[config.mk]
export PLATFORM = ihp-sg13g2
export DESIGN_NAME = multicycle_ctrl
export DESIGN_NICKNAME = d
export VERILOG_FILES = /design/src/rtl/multicycle_ctrl.sv
export SDC_FILE = /design/constraint.sdc
export NUM_CORES = 1
export LEC_CHECK = 0
export ABC_AREA = 1
export BUFFER_PORTS_ARGS = -buffer_cell sg13g2_buf_1
export CORE_MARGIN = 35
export CORE_UTILIZATION = 27
export DETAILED_ROUTE_END_ITERATION = 10
export PLACE_DENSITY = 0.58
export SYNTH_ARGS = -nofsm -noshare
export SYNTH_HDL_FRONTEND = slang
export SYNTH_SLANG_ARGS = --single-unit
[constraint.sdc]
create_clock -name clk -period 3.98 [get_ports clk]
set_input_delay 0.597 -clock clk [delete_from_list [all_inputs] [get_ports clk]]
set_output_delay 0.597 -clock clk [all_outputs]
set_load 0.1 [all_outputs]
[src/rtl/multicycle_ctrl.sv]
// Multi-cycle MIPS control FSM: sequences fetch/decode/execute/memory/writeback and
// drives every datapath strobe and mux select; also counts retired instructions.
module multicycle_ctrl #(
  parameter int CNT_W = 32,
  parameter int ST_W  = 4
) (
  input  logic             clk,
  input  logic             reset,
  input  logic [5:0]       opcode,
  input  logic             mem_ready,
  output logic             pc_write,
  output logic             pc_write_cond,
  output logic             iord,
  output logic             mem_read,
  output logic             mem_write,
  output logic             ir_write,
  output logic [1:0]       reg_dst,
  output logic [1:0]       mem_to_reg,
  output logic             reg_write,
  output logic             alu_src_a,
  output logic [1:0]       alu_src_b,
  output logic [1:0]       alu_op,
  output logic [1:0]       pc_src,
  output logic             illegal_op,
  output logic [ST_W-1:0]  state,
  output logic [CNT_W-1:0] instr_retired
);

  typedef enum logic [ST_W-1:0] {
    FETCH  = ST_W'(0),
    DECODE = ST_W'(1),
    MEMADR = ST_W'(2),
    MEMRD  = ST_W'(3),
    MEMWB  = ST_W'(4),
    MEMWR  = ST_W'(5),
    REX    = ST_W'(6),
    RWB    = ST_W'(7),
    BEQ    = ST_W'(8),
    ADDIEX = ST_W'(9),
    ADDIWB = ST_W'(10),
    JMP    = ST_W'(11),
    JAL    = ST_W'(12)
  } state_e;

  localparam logic [5:0] OP_RTYPE = 6'h00;
  localparam logic [5:0] OP_J     = 6'h02;
  localparam logic [5:0] OP_JAL   = 6'h03;
  localparam logic [5:0] OP_BEQ   = 6'h04;
  localparam logic [5:0] OP_ADDI  = 6'h08;
  localparam logic [5:0] OP_LW    = 6'h23;
  localparam logic [5:0] OP_SW    = 6'h2B;

  state_e           state_q, state_d;
  logic [CNT_W-1:0] cnt_q;
  logic             retire;
  logic             illegal;

  // Moore decode results before the reset override
  logic       pc_write_m;
  logic       pc_write_cond_m;
  logic       iord_m;
  logic       mem_read_m;
  logic       mem_write_m;
  logic       ir_write_m;
  logic [1:0] reg_dst_m;
  logic [1:0] mem_to_reg_m;
  logic       reg_write_m;
  logic       alu_src_a_m;
  logic [1:0] alu_src_b_m;
  logic [1:0] alu_op_m;
  logic [1:0] pc_src_m;

  always_comb begin
    state_d = FETCH;
    retire  = 1'b0;
    illegal = 1'b0;
    case (state_q)
      FETCH:  state_d = mem_ready ? DECODE : FETCH;
      DECODE: begin
        case (opcode)
          OP_RTYPE:      state_d = REX;
          OP_LW, OP_SW:  state_d = MEMADR;
          OP_BEQ:        state_d = BEQ;
          OP_ADDI:       state_d = ADDIEX;
          OP_J:          state_d = JMP;
          OP_JAL:        state_d = JAL;
          default: begin
            state_d = FETCH;
            illegal = 1'b1;
          end
        endcase
      end
      MEMADR: state_d = (opcode == OP_SW) ? MEMWR : MEMRD;
      MEMRD:  state_d = mem_ready ? MEMWB : MEMRD;
      MEMWB: begin
        state_d = FETCH;
        retire  = 1'b1;
      end
      MEMWR: begin
        state_d = mem_ready ? FETCH : MEMWR;
        retire  = mem_ready;
      end
      REX:    state_d = RWB;
      ADDIEX: state_d = ADDIWB;
      RWB, BEQ, ADDIWB, JMP, JAL: begin
        state_d = FETCH;
        retire  = 1'b1;
      end
      default: state_d = FETCH;
    endcase
  end

  always_ff @(posedge clk) begin
    if (reset) begin
      state_q <= FETCH;
      cnt_q   <= '0;
    end else begin
      state_q <= state_d;
      if (retire) begin
        cnt_q <= cnt_q + CNT_W'(1);
      end
    end
  end

  always_comb begin
    pc_write_m      = 1'b0;
    pc_write_cond_m = 1'b0;
    iord_m          = 1'b0;
    mem_read_m      = 1'b0;
    mem_write_m     = 1'b0;
    ir_write_m      = 1'b0;
    reg_dst_m       = 2'b00;
    mem_to_reg_m    = 2'b00;
    reg_write_m     = 1'b0;
    alu_src_a_m     = 1'b0;
    alu_src_b_m     = 2'b00;
    alu_op_m        = 2'b00;
    pc_src_m        = 2'b00;
    case (state_q)
      FETCH: begin
        // PC+1 and IR load both wait for the memory to return the instruction
        mem_read_m  = 1'b1;
        alu_src_b_m = 2'b01;
        ir_write_m  = mem_ready;
        pc_write_m  = mem_ready;
      end
      DECODE: begin
        alu_src_b_m = 2'b11;
      end
      MEMADR: begin
        alu_src_a_m = 1'b1;
        alu_src_b_m = 2'b10;
      end
      MEMRD: begin
        mem_read_m = 1'b1;
        iord_m     = 1'b1;
      end
      MEMWB: begin
        reg_write_m  = 1'b1;
        mem_to_reg_m = 2'b01;
      end
      MEMWR: begin
        mem_write_m = 1'b1;
        iord_m      = 1'b1;
      end
      REX: begin
        alu_src_a_m = 1'b1;
        alu_op_m    = 2'b10;
      end
      RWB: begin
        reg_write_m = 1'b1;
        reg_dst_m   = 2'b01;
      end
      BEQ: begin
        alu_src_a_m     = 1'b1;
        alu_op_m        = 2'b01;
        pc_write_cond_m = 1'b1;
        pc_src_m        = 2'b01;
      end
      ADDIEX: begin
        alu_src_a_m = 1'b1;
        alu_src_b_m = 2'b10;
      end
      ADDIWB: begin
        reg_write_m = 1'b1;
      end
      JMP: begin
        pc_write_m = 1'b1;
        pc_src_m   = 2'b10;
      end
      JAL: begin
        // the PC already holds the return address, written to r31 as the jump lands
        pc_write_m   = 1'b1;
        pc_src_m     = 2'b10;
        reg_write_m  = 1'b1;
        reg_dst_m    = 2'b10;
        mem_to_reg_m = 2'b10;
      end
      default: begin
        pc_write_m = 1'b0;
      end
    endcase
  end

  // reset kills every strobe in the same cycle so no in-flight write lands
  assign pc_write      = reset ? 1'b0  : pc_write_m;
  assign pc_write_cond = reset ? 1'b0  : pc_write_cond_m;
  assign iord          = reset ? 1'b0  : iord_m;
  assign mem_read      = reset ? 1'b0  : mem_read_m;
  assign mem_write     = reset ? 1'b0  : mem_write_m;
  assign ir_write      = reset ? 1'b0  : ir_write_m;
  assign reg_dst       = reset ? 2'b00 : reg_dst_m;
  assign mem_to_reg    = reset ? 2'b00 : mem_to_reg_m;
  assign reg_write     = reset ? 1'b0  : reg_write_m;
  assign alu_src_a     = reset ? 1'b0  : alu_src_a_m;
  assign alu_src_b     = reset ? 2'b00 : alu_src_b_m;
  assign alu_op        = reset ? 2'b00 : alu_op_m;
  assign pc_src        = reset ? 2'b00 : pc_src_m;
  assign illegal_op    = reset ? 1'b0  : illegal;
  assign instr_retired = reset ? '0    : cnt_q;
  assign state         = state_q;

endmodule

==> impl_metrics.json, run 1 <==
{
  "cts_resized": 0,
  "crit_buf_inv": 6,
  "pwr-share-seq_pct": 68.9,
  "fin_tns_setup_ns": 0,
  "crit_required_ns": 3.38,
  "final_util_pct": 33.73,
  "clock_latency_ns": 0.23,
  "fp-row-count": 32,
  "cts_hold_buf": 0,
  "cts_sinks": 36,
  "grtUsageTotal_pct": 3.519,
  "min_period_ns": 2.373,
  "leakage_nw": 623.2,
  "power.density_mw_per_mm2": 140.9,
  "slew_headroom_pct": 82.34,
  "period_share_pct": 59.61,
  "drv_slew": 0,
  "critPathSlowestCell": "buf_1",
  "drive_gt1_share_pct": 5.322,
  "start_util_pct": 27.87,
  "path_cells": "buf_1 > buf_1 > buf_1 > buf_1 > buf_1 > nor2_1 > buf_1",
  "drt_pass1_iterations": 4,
  "synth_seq_cells": 36,
  "synth_top_area_share_pct": 42.24,
  "syn_area_per_cell_um2": 12.35,
  "synthToLayoutAreaGrowth_pct": 21.03,
  "cts_inserted_buffers": 9,
  "core_area_mm2": 0.01498,
  "antenna_found_initial": 0,
  "run_status": "completed",
  "max_cap_violations": 0,
  "nWellTaps": 0,
  "clock_skew_ns": 0.007205,
  "grt_max_degree": 9,
  "clockRootBuffer": "buf_4",
  "htree_levels": 3,
  "clkPwrFrac_pct": 24.6,
  "path_delay_family": "buffers and inverters",
  "yosys-top-cells-count": "nor2_1, inv_1, nand2_1, nor3_1, dfrbpq_1",
  "ir_drop_uv": 2255,
  "nFillCells": 1039,
  "drtIter0Drc": 67,
  "rsz0062_at_grt": "false",
  "crit_fanout": 8,
  "path_common_cell": "buf_1",
  "synth.area.top_cells": "dfrbpq_1, nor2_1, nor3_1",
  "intPower_mw": 0.5835,
  "synthCells": 338,
  "cts_tree": "built",
  "post-cts-setup-buffers": 0,
  "drv_fanout": 0,
  "antenna_cells": 0,
  "grt_pass1_wl_mm": 14.74,
  "routedWlPerCell_um": 21.68,
  "setup_violations": 0,
  "start_kind": "primary input",
  "worstMarginPinSlew_ns": 0.4427,
  "synth-main-ff-cell": "dfrbpq_1",
  "combPwrFrac_pct": 6.5,
  "slowest_delay_ns": 0.30,
  "syn_area_mm2": 0.004175,
  "cts.reportedPaths.clkPinSlew_ns": 0.04,
  "place.gp.congestion": 0.5282,
  "cts.path.max_buffers": 2,
  "yosysTopAreaCell": "dfrbpq_1",
  "crit_arrival_ns": 1.78,
  "io_pins": 64,
  "yosysMostFrequentCell": "nor2_1",
  "crit_type": "in -> out",
  "die_height_um": 194.4,
  "post-route-drc-count": 0,
  "power.net_switching_mw": 0.1276,
  "ys_seq_area_share_pct": 42.24,
  "hold_viol": 0,
  "die_w_um": 194.4,
  "synthDistinctLibCells": 26,
  "ys_warn_count": 1,
  "ant_nets": 0,
  "dp_hpwl_mm": 8.294,
  "hp-class": "reg -> reg",
  "worst_setup_path_end_kind": "primary output",
  "drt_wl_total_mm": 9.779,
  "grt_pass1_vias": 2299,
  "io_buffers": 63,
  "fp.dieArea_mm2": 0.03777,
  "vias": 2250,
  "routed_via_density": 4.989,
  "fin_nets": 458,
  "swShare_pct": 17.93,
  "overflow": 0,
  "fmax_ghz": 0.4215
}
-- worst min-delay path, stage by stage (launching register included) --
cell and delay, ns:
dfrbpq_1 0.18, nand2_1 0.04, a21oi_1 0.05
-- cell usage in the layout (no fill, tap or decap), drive strengths merged --
master,netlist,final
a21o,1,1
a21oi,18,18
a221oi,1,1
and2,1,1
buf,11,85
dfrbpq,36,36
inv,54,58
nand2,45,45
nand2b,4,4
nand3,11,11
nand3b,2,2
nand4,3,3
nor2,79,79
nor2b,14,14
nor3,40,40
nor4,2,2
o21ai,9,9
or2,1,1
tiehi,1,36
xnor2,4,4
xor2,1,1
-- kinds of logic after synthesis --
kind of cell | Yosys count | share of synthesized area [%]
flops | 36 | 42.24
compound gates | 29 | 6.519
simple gates | 202 | 40.11
xor+xnor | 5 | 1.738
other cells | 1 | 0.1738
buf+inv | 65 | 9.213
-- layout make-up --
cell class | instances | area, um2 | area share (%)
repair buffers | 76 | 551.6 | 10.92
flip-flops and latches | 36 | 1764 | 34.90
clock buffers | 9 | 130.6 | 2.585
multi-input cells | 236 | 2019 | 39.96
clock inverters | 4 | 21.77 | 0.4309
tie cells | 36 | 261.3 | 5.171
inverters | 54 | 304.8 | 6.032
-- path summary, 6_finish.rpt --
kind / startpoint / endpoint / slack (ns) / depth (start not counted)
hold reg to reg: cnt_q[26] / cnt_q[26] / 0.31 / 2
hold / removal: cnt_q[26] / cnt_q[26] / 0.31 / 2
setup / recovery: reset / instr_retired[20] / 1.61 / 7
setup reg to reg: state[1] / cnt_q[24] / 1.76 / 17
-- metal layers --
layer	track usage, %	vias up	wire length [um]
Metal1	-	1275	-
Metal2	8.778	943	5316
Metal3	5.625	30	4314
Metal4	0	2	137
Metal5	0	-	10
-- power groups by stage --
stage	Combinational, mW	Clock [mW]	Sequential, mW
detailed placement	0.0464	0	0.496
finish	0.0464	0.175	0.490
global placement	0.0459	0	0.496
floorplan	0.0316	0	0.499
global route	0.0512	0.198	0.490
CTS	0.0464	0.180	0.490
-- flip-flops by register name, summed over array words and instances (netlist names) --
| signal | flops |
|---|---|
| state | 4 |
| cnt_q | 32 |
-- stage by stage --
step | instances | hold slack [ns] | total power [mW] | area [um2] | worst slack (ns)
finish | 451 | 0.3060 | 0.7117 | 5053 | 1.607
global route | 451 | 0.3251 | 0.7386 | 5053 | 1.480
CTS | 451 | 0.3116 | 0.7168 | 5053 | 1.590
detailed placement | 438 | 0.2976 | 0.5428 | 4901 | 1.585
global placement | 438 | 0.2946 | 0.5424 | 4901 | 1.606
floorplan | 373 | 0.2818 | 0.5310 | 4429 | 1.113
(Power assumes the default switching activity.)
==> run 2: changes to the inputs <==
==> constraint.sdc (replaced) <==
create_clock -name clk -period 2.3 [get_ports clk]
set_input_delay 0.345 -clock clk [delete_from_list [all_inputs] [get_ports clk]]
set_output_delay 0.345 -clock clk [all_outputs]
set_load 0.1 [all_outputs]
==> run 2 against run 1 <==
Net effect: setup slack lost 1.4 ns; largest power group unchanged; clock-buffer cell count is the same; sequential share of layout area is 0.59 points lower; clock skew shrank 0.0017 ns; highest routed layer is now Metal4.
==> impl_metrics.json, run 2 (synthesized netlist as in run 1, its figures left out) <==
{
  "hp-class": "reg -> reg",
  "crit_arrival_ns": 2.20,
  "path_common_cell": "nor2_2",
  "io_pins": 64,
  "die_height_um": 194.4,
  "largest_reg_flops": 32,
  "io_buffers": 63,
  "setup_slack_ns": 0.2084,
  "clkPwrFrac_pct": 24.4,
  "antenna_cells": 0,
  "ant_nets": 0,
  "cts.path.max_buffers": 2,
  "ir_drop_uv": 4170,
  "antenna_found_initial": 0,
  "power.net_switching_mw": 0.2197,
  "drtIter0Drc": 36,
  "hold_viol": 0,
  "cts.reportedPaths.clkPinSlew_ns": 0.04,
  "drt_pass1_iterations": 4,
  "post-route-drc-count": 0,
  "r2r_start": "state[2]",
  "layout_commonest_cell": "buf_1",
  "crit_fanout": 7,
  "clockRootBuffer": "buf_4",
  "nWellTaps": 0,
  "critPathSlowestCell": "dfrbpq_1",
  "grt_pass1_vias": 2388,
  "min_period_ns": 2.092,
  "dp_hpwl_mm": 8.272,
  "power.density_mw_per_mm2": 239.2,
  "setup_violations": 0,
  "combPwrFrac_pct": 6.7,
  "worst_setup_path_end_kind": "flop",
  "pwr-share-seq_pct": 68.9,
  "swShare_pct": 17.83,
  "overflow": 0,
  "top_register": "cnt_q",
  "intPower_mw": 1.012,
  "slowest_delay_ns": 0.25,
  "ff_latch_area_mm2": 0.001767,
  "vias": 2336,
  "clock_latency_ns": 0.23,
  "synthToLayoutAreaGrowth_pct": 23.38,
  "drive_gt1_share_pct": 7.375,
  "core_area_mm2": 0.01498,
  "min_from": "cnt_q[26]",
  "path_cells": "nand2_2 > o21ai_1 > nor2_1 > and2_1 > nor2b_2 > nand3_1 > nor2_2 > nand2_2 > nor2_2 > nand3_1 > nor3_2 > nand3_1 > nor2_2 > nand2_2 > nor2_2 > nor2_1 > nor2_1",
  "place_ws_ns": 0.1255,
  "slew_headroom_pct": 81.97,
  "start_util_pct": 27.87,
  "grtUsageTotal_pct": 3.550,
  "start_kind": "flop",
  "multiInputGateArea_mm2": 0.002030,
  "worstMarginPinSlew_ns": 0.4521,
  "nFillCells": 1033,
  "cts_inserted_buffers": 9,
  "leakage_nw": 618.8,
  "fin_tns_setup_ns": 0,
  "finalPower_mw": 1.232,
  "fp-row-count": 32,
  "rr_endpoint": "cnt_q[24]",
  "drv_slew": 0,
  "cts_tree": "built",
  "cts_sinks": 36,
  "place.gp.congestion": 0.5223,
  "drt_wl_total_mm": 9.741,
  "htree_levels": 3,
  "ff2ff_setup_slack_ns": 0.21,
  "drv_fanout": 0,
  "run_status": "completed",
  "crit_type": "reg -> reg",
  "routed_via_density": 5.067,
  "final_cell_mix": "buf_1, nor2_1, inv_1",
  "hold_depth": 2,
  "clock_skew_ns": 0.005505,
  "grt_max_degree": 9,
  "max_cap_violations": 0,
  "r2r_cells": 17,
  "period_share_pct": 90.94,
  "crit_required_ns": 2.41,
  "hold-path-endpoint": "cnt_q[26]",
  "fp.dieArea_mm2": 0.03777,
  "grt_pass1_wl_mm": 14.99,
  "die_w_um": 194.4,
  "fin_nets": 468,
  "routedWlPerCell_um": 21.13,
  "fmax_ghz": 0.4781
}
==> run 2: per-stage QoR <==
step / cell area (um2) / std cells / hold slack, ns / utilization (%)
6_report: 5151 / 461 / 0.3065 / 34.39
5_1_grt: 5151 / 461 / 0.3222 / 34.39
4_1_cts: 5082 / 452 / 0.3088 / 33.93
3_5_place_dp: 4930 / 439 / 0.2964 / 32.91
3_3_place_gp: 4930 / 439 / 0.2959 / 32.91
2_1_floorplan: 4440 / 373 / 0.2818 / -
==> run 2: area by class of cell <==
class,count,share of cell area [%]
multi-input cells,236,39.42
flip-flops and latches,36,34.31
repair buffers,86,12.33
inverters,54,5.918
tie cells,36,5.072
clock buffers,9,2.536
clock inverters,4,0.4227
==> run 2: worst max path at each step <==
stage                   from   endpoint  slack, ns
floorplan           state[1]  cnt_q[24]       0.09
global placement    state[1]  cnt_q[24]       0.21
detailed placement  state[1]  cnt_q[24]       0.13
CTS                 state[1]  cnt_q[24]        0.1
global route        state[2]  cnt_q[24]     -0.006
finish              state[2]  cnt_q[24]       0.21
==> run 2: routing by layer <==
| layer | global-route usage [%] | vias up | wire [um] |
|---|---|---|---|
| Metal2 | 8.589 | 1019 | 5370 |
| Metal3 | 5.886 | 22 | 4276 |
| Metal1 | - | 1295 | - |
| Metal4 | 0 | 0 | 94 |
| Metal5 | 0 | - | 0 |
==> run 2: power by group through the flow <==
stage,logic [mW],registers [mW],clock network (mW)
final,0.0828,0.849,0.300
after global routing,0.0907,0.848,0.341
after CTS,0.0813,0.848,0.313
after detailed placement,0.0811,0.859,0
after global placement,0.0806,0.859,0
after floorplan,0.0549,0.864,0
==> run 2: repair_timing <==
| item | 4_1_cts | 5_1_grt |
|---|---|---|
| hold buffers | 0 | 0 |
| endpoints found under the setup margin | 0 | 5 |
| setup buffers | 0 | 9 |
| resized for setup | 0 | 2 |
==> run 2: worst max-delay path, delay by kind of cell (launching register included) <==
family / cells / cell delay (ns)
AOI/OAI and AO/OA: 1 / 0.12
DFF: 1 / 0.25
and+or+nand+nor: 16 / 1.60
==> run 3: changes to the inputs <==
--- a/config.mk
+++ b/config.mk
@@ -8,9 +8,10 @@
 export ABC_AREA = 1
 export BUFFER_PORTS_ARGS = -buffer_cell sg13g2_buf_1
 export CORE_MARGIN = 35
-export CORE_UTILIZATION = 27
+export CORE_UTILIZATION = 55
 export DETAILED_ROUTE_END_ITERATION = 10
-export PLACE_DENSITY = 0.58
+export GPL_TIMING_DRIVEN = 0
+export PLACE_DENSITY = 0.94
 export SYNTH_ARGS = -nofsm -noshare
 export SYNTH_HDL_FRONTEND = slang
 export SYNTH_SLANG_ARGS = --single-unit
==> run 3 against run 2 <==
Net effect: clock-buffer cell count did not move; maximum frequency shrank 6.5%; total power barely moved; critical path type unchanged; largest power group unchanged.
==> impl_metrics.json, run 3 (synthesized netlist as in run 1, its figures left out) <==
{
  "min_period_ns": 2.236,
  "start_kind": "flop",
  "layout_commonest_cell": "buf_1",
  "r2r_start": "state[1]",
  "rsz0062_at_grt": "true",
  "drv_fanout": 0,
  "path_common_cell": "nor2_2",
  "io_pins": 64,
  "ff2ff_setup_slack_ns": 0.06,
  "wl_metal2_mm": 5.898,
  "routed_via_density": 5.342,
  "max_cap_violations": 0,
  "fp.dieArea_mm2": 0.02469,
  "start_util_pct": 57.79,
  "cts.reportedPaths.clkPinSlew_ns": 0.05,
  "io_buffers": 63,
  "drive_gt1_share_pct": 6.765,
  "nWellTaps": 0,
  "place_ws_ns": 0.08979,
  "die_w_um": 157.1,
  "grtUsageTotal_pct": 5.424,
  "top_register": "cnt_q",
  "drtIter0Drc": 166,
  "hold_viol": 0,
  "cts_inserted_buffers": 9,
  "die_height_um": 157.1,
  "clockRootBuffer": "buf_4",
  "crit_required_ns": 2.41,
  "routedWlPerCell_um": 22.06,
  "hp-class": "reg -> reg",
  "overflow": 0,
  "slowest_delay_ns": 0.22,
  "cts_sinks": 36,
  "path_cells": "nor2_2 > nand2_1 > o21ai_1 > nor2_1 > and2_1 > nor2b_2 > nand3_1 > nor2_2 > nand2_2 > nor2_2 > nand3_1 > nor3_2 > nand3_1 > nor2_2 > nand2_2 > nor2_2 > nor2_1 > nor2_1",
  "period_share_pct": 97.22,
  "leakage_nw": 144.8,
  "final_util_pct": 72.53,
  "run_status": "completed",
  "crit_arrival_ns": 2.34,
  "grt_max_degree": 9,
  "power.density_mw_per_mm2": 235.3,
  "path_delay_family": "simple AND/OR/NAND/NOR gates",
  "rr_endpoint": "cnt_q[24]",
  "core_area_mm2": 0.007225,
  "cts.path.max_buffers": 2,
  "fin_nets": 480,
  "cts_tree": "built",
  "post-route-drc-count": 0,
  "critPathSlowestCell": "dfrbpq_2",
  "drt_pass1_iterations": 4,
  "setup_slack_ns": 0.06385,
  "min_from": "cnt_q[11]",
  "fp-row-count": 22,
  "drt_wl_total_mm": 10.43,
  "final_cell_mix": "buf_1, nor2_1, inv_1",
  "hold_depth": 2,
  "slew_headroom_pct": 82.26,
  "antenna_cells": 0,
  "ant_nets": 0,
  "largest_reg_flops": 32,
  "hold-path-endpoint": "cnt_q[11]",
  "worstMarginPinSlew_ns": 0.4449,
  "fmax_ghz": 0.4472,
  "setup_violations": 0,
  "drv_slew": 0,
  "ir_drop_uv": 2829,
  "vias": 2527,
  "worst_setup_path_end_kind": "flop",
  "dp_hpwl_mm": 8.354,
  "place.gp.congestion": 0.5152,
  "wl_metal4_um": 562,
  "clock_skew_ns": 0.006292,
  "synthToLayoutAreaGrowth_pct": 25.51,
  "clock_latency_ns": 0.23,
  "crit_fanout": 5,
  "r2r_cells": 18,
  "grt_pass1_vias": 2287,
  "crit_type": "reg -> reg",
  "antenna_found_initial": 0,
  "grt_pass1_wl_mm": 14.74,
  "routed-wl-metal3_mm": 3.934,
  "crit_buf_inv": 0,
  "htree_levels": 3
}
-- run 3: changes by cell type in the layout (fill, tap and decap cells not counted), sizes merged --
cell | before | now
buf | 95 | 107
-- run 3: tightest hold or removal path: stages, from the launching register on --
cell and delay, ns:
dfrbpq_1 0.18, nor2_1 0.06, nor3_1 0.04
-- run 3: worst max path at each step --
stage / startpoint / end / slack [ns] / depth (start not counted)
finish: state[1] / cnt_q[24] / 0.06 / 18
floorplan: state[1] / cnt_q[24] / 0.09 / 17
CTS: state[1] / cnt_q[24] / 0.06 / 18
global route: state[1] / cnt_q[24] / -0.06 / 18
detailed placement: state[1] / cnt_q[24] / 0.09 / 17
global placement: state[1] / cnt_q[24] / 0.22 / 18
-- run 3: through the flow --
| step | setup TNS [ns] | area [um2] | hold slack (ns) | power (mW) | cells |
|---|---|---|---|---|---|
| 5_1_grt | -0.1629 | 5240 | 0.3234 | 1.272 | 473 |
| 6_report | 0 | 5240 | 0.3114 | 1.233 | 473 |
| 4_1_cts | 0 | 5115 | 0.3171 | 1.233 | 458 |
| 3_3_place_gp | 0 | 4897 | 0.2947 | 0.9366 | 436 |
| 2_1_floorplan | 0 | 4440 | 0.2818 | 0.9191 | 373 |
| 3_5_place_dp | 0 | 4962 | 0.3029 | 0.9409 | 445 |
-- run 3: timing repair --
item                                   in CTS  in global routing
resized for setup                           0                  5
setup buffers                               0                 15
hold buffers                                0                  0
endpoints found under the hold margin       0                  0
setup endpoints to repair                   0                  7
-- run 3: report_power, final --
group	internal (mW)	total, mW	switching (mW)
registers	0.848	0.849	0.00177
logic	0.0162	0.0853	0.0691
clock network	0.148	0.298	0.150
total	1.01	1.23	0.221
-- run 3: final cells by class --
type | count | area, um2
buffer | 11 | 79.83
sequential | 36 | 1771
timing repair buffer | 87 | 633.2
inverter | 54 | 304.8
multi-input combinational | 236 | 2038
fill | 355 | 1985
tie | 36 | 261.3
clock inverter | 4 | 21.77
clock buffer | 9 | 130.6
-- run 3: routing by layer --
layer / track usage (%) / part of all wire (%)
Metal3: 7.467 / 38
Metal4: 0 / 5.4
Metal5: 0 / 0.36
Metal2: 15.05 / 57
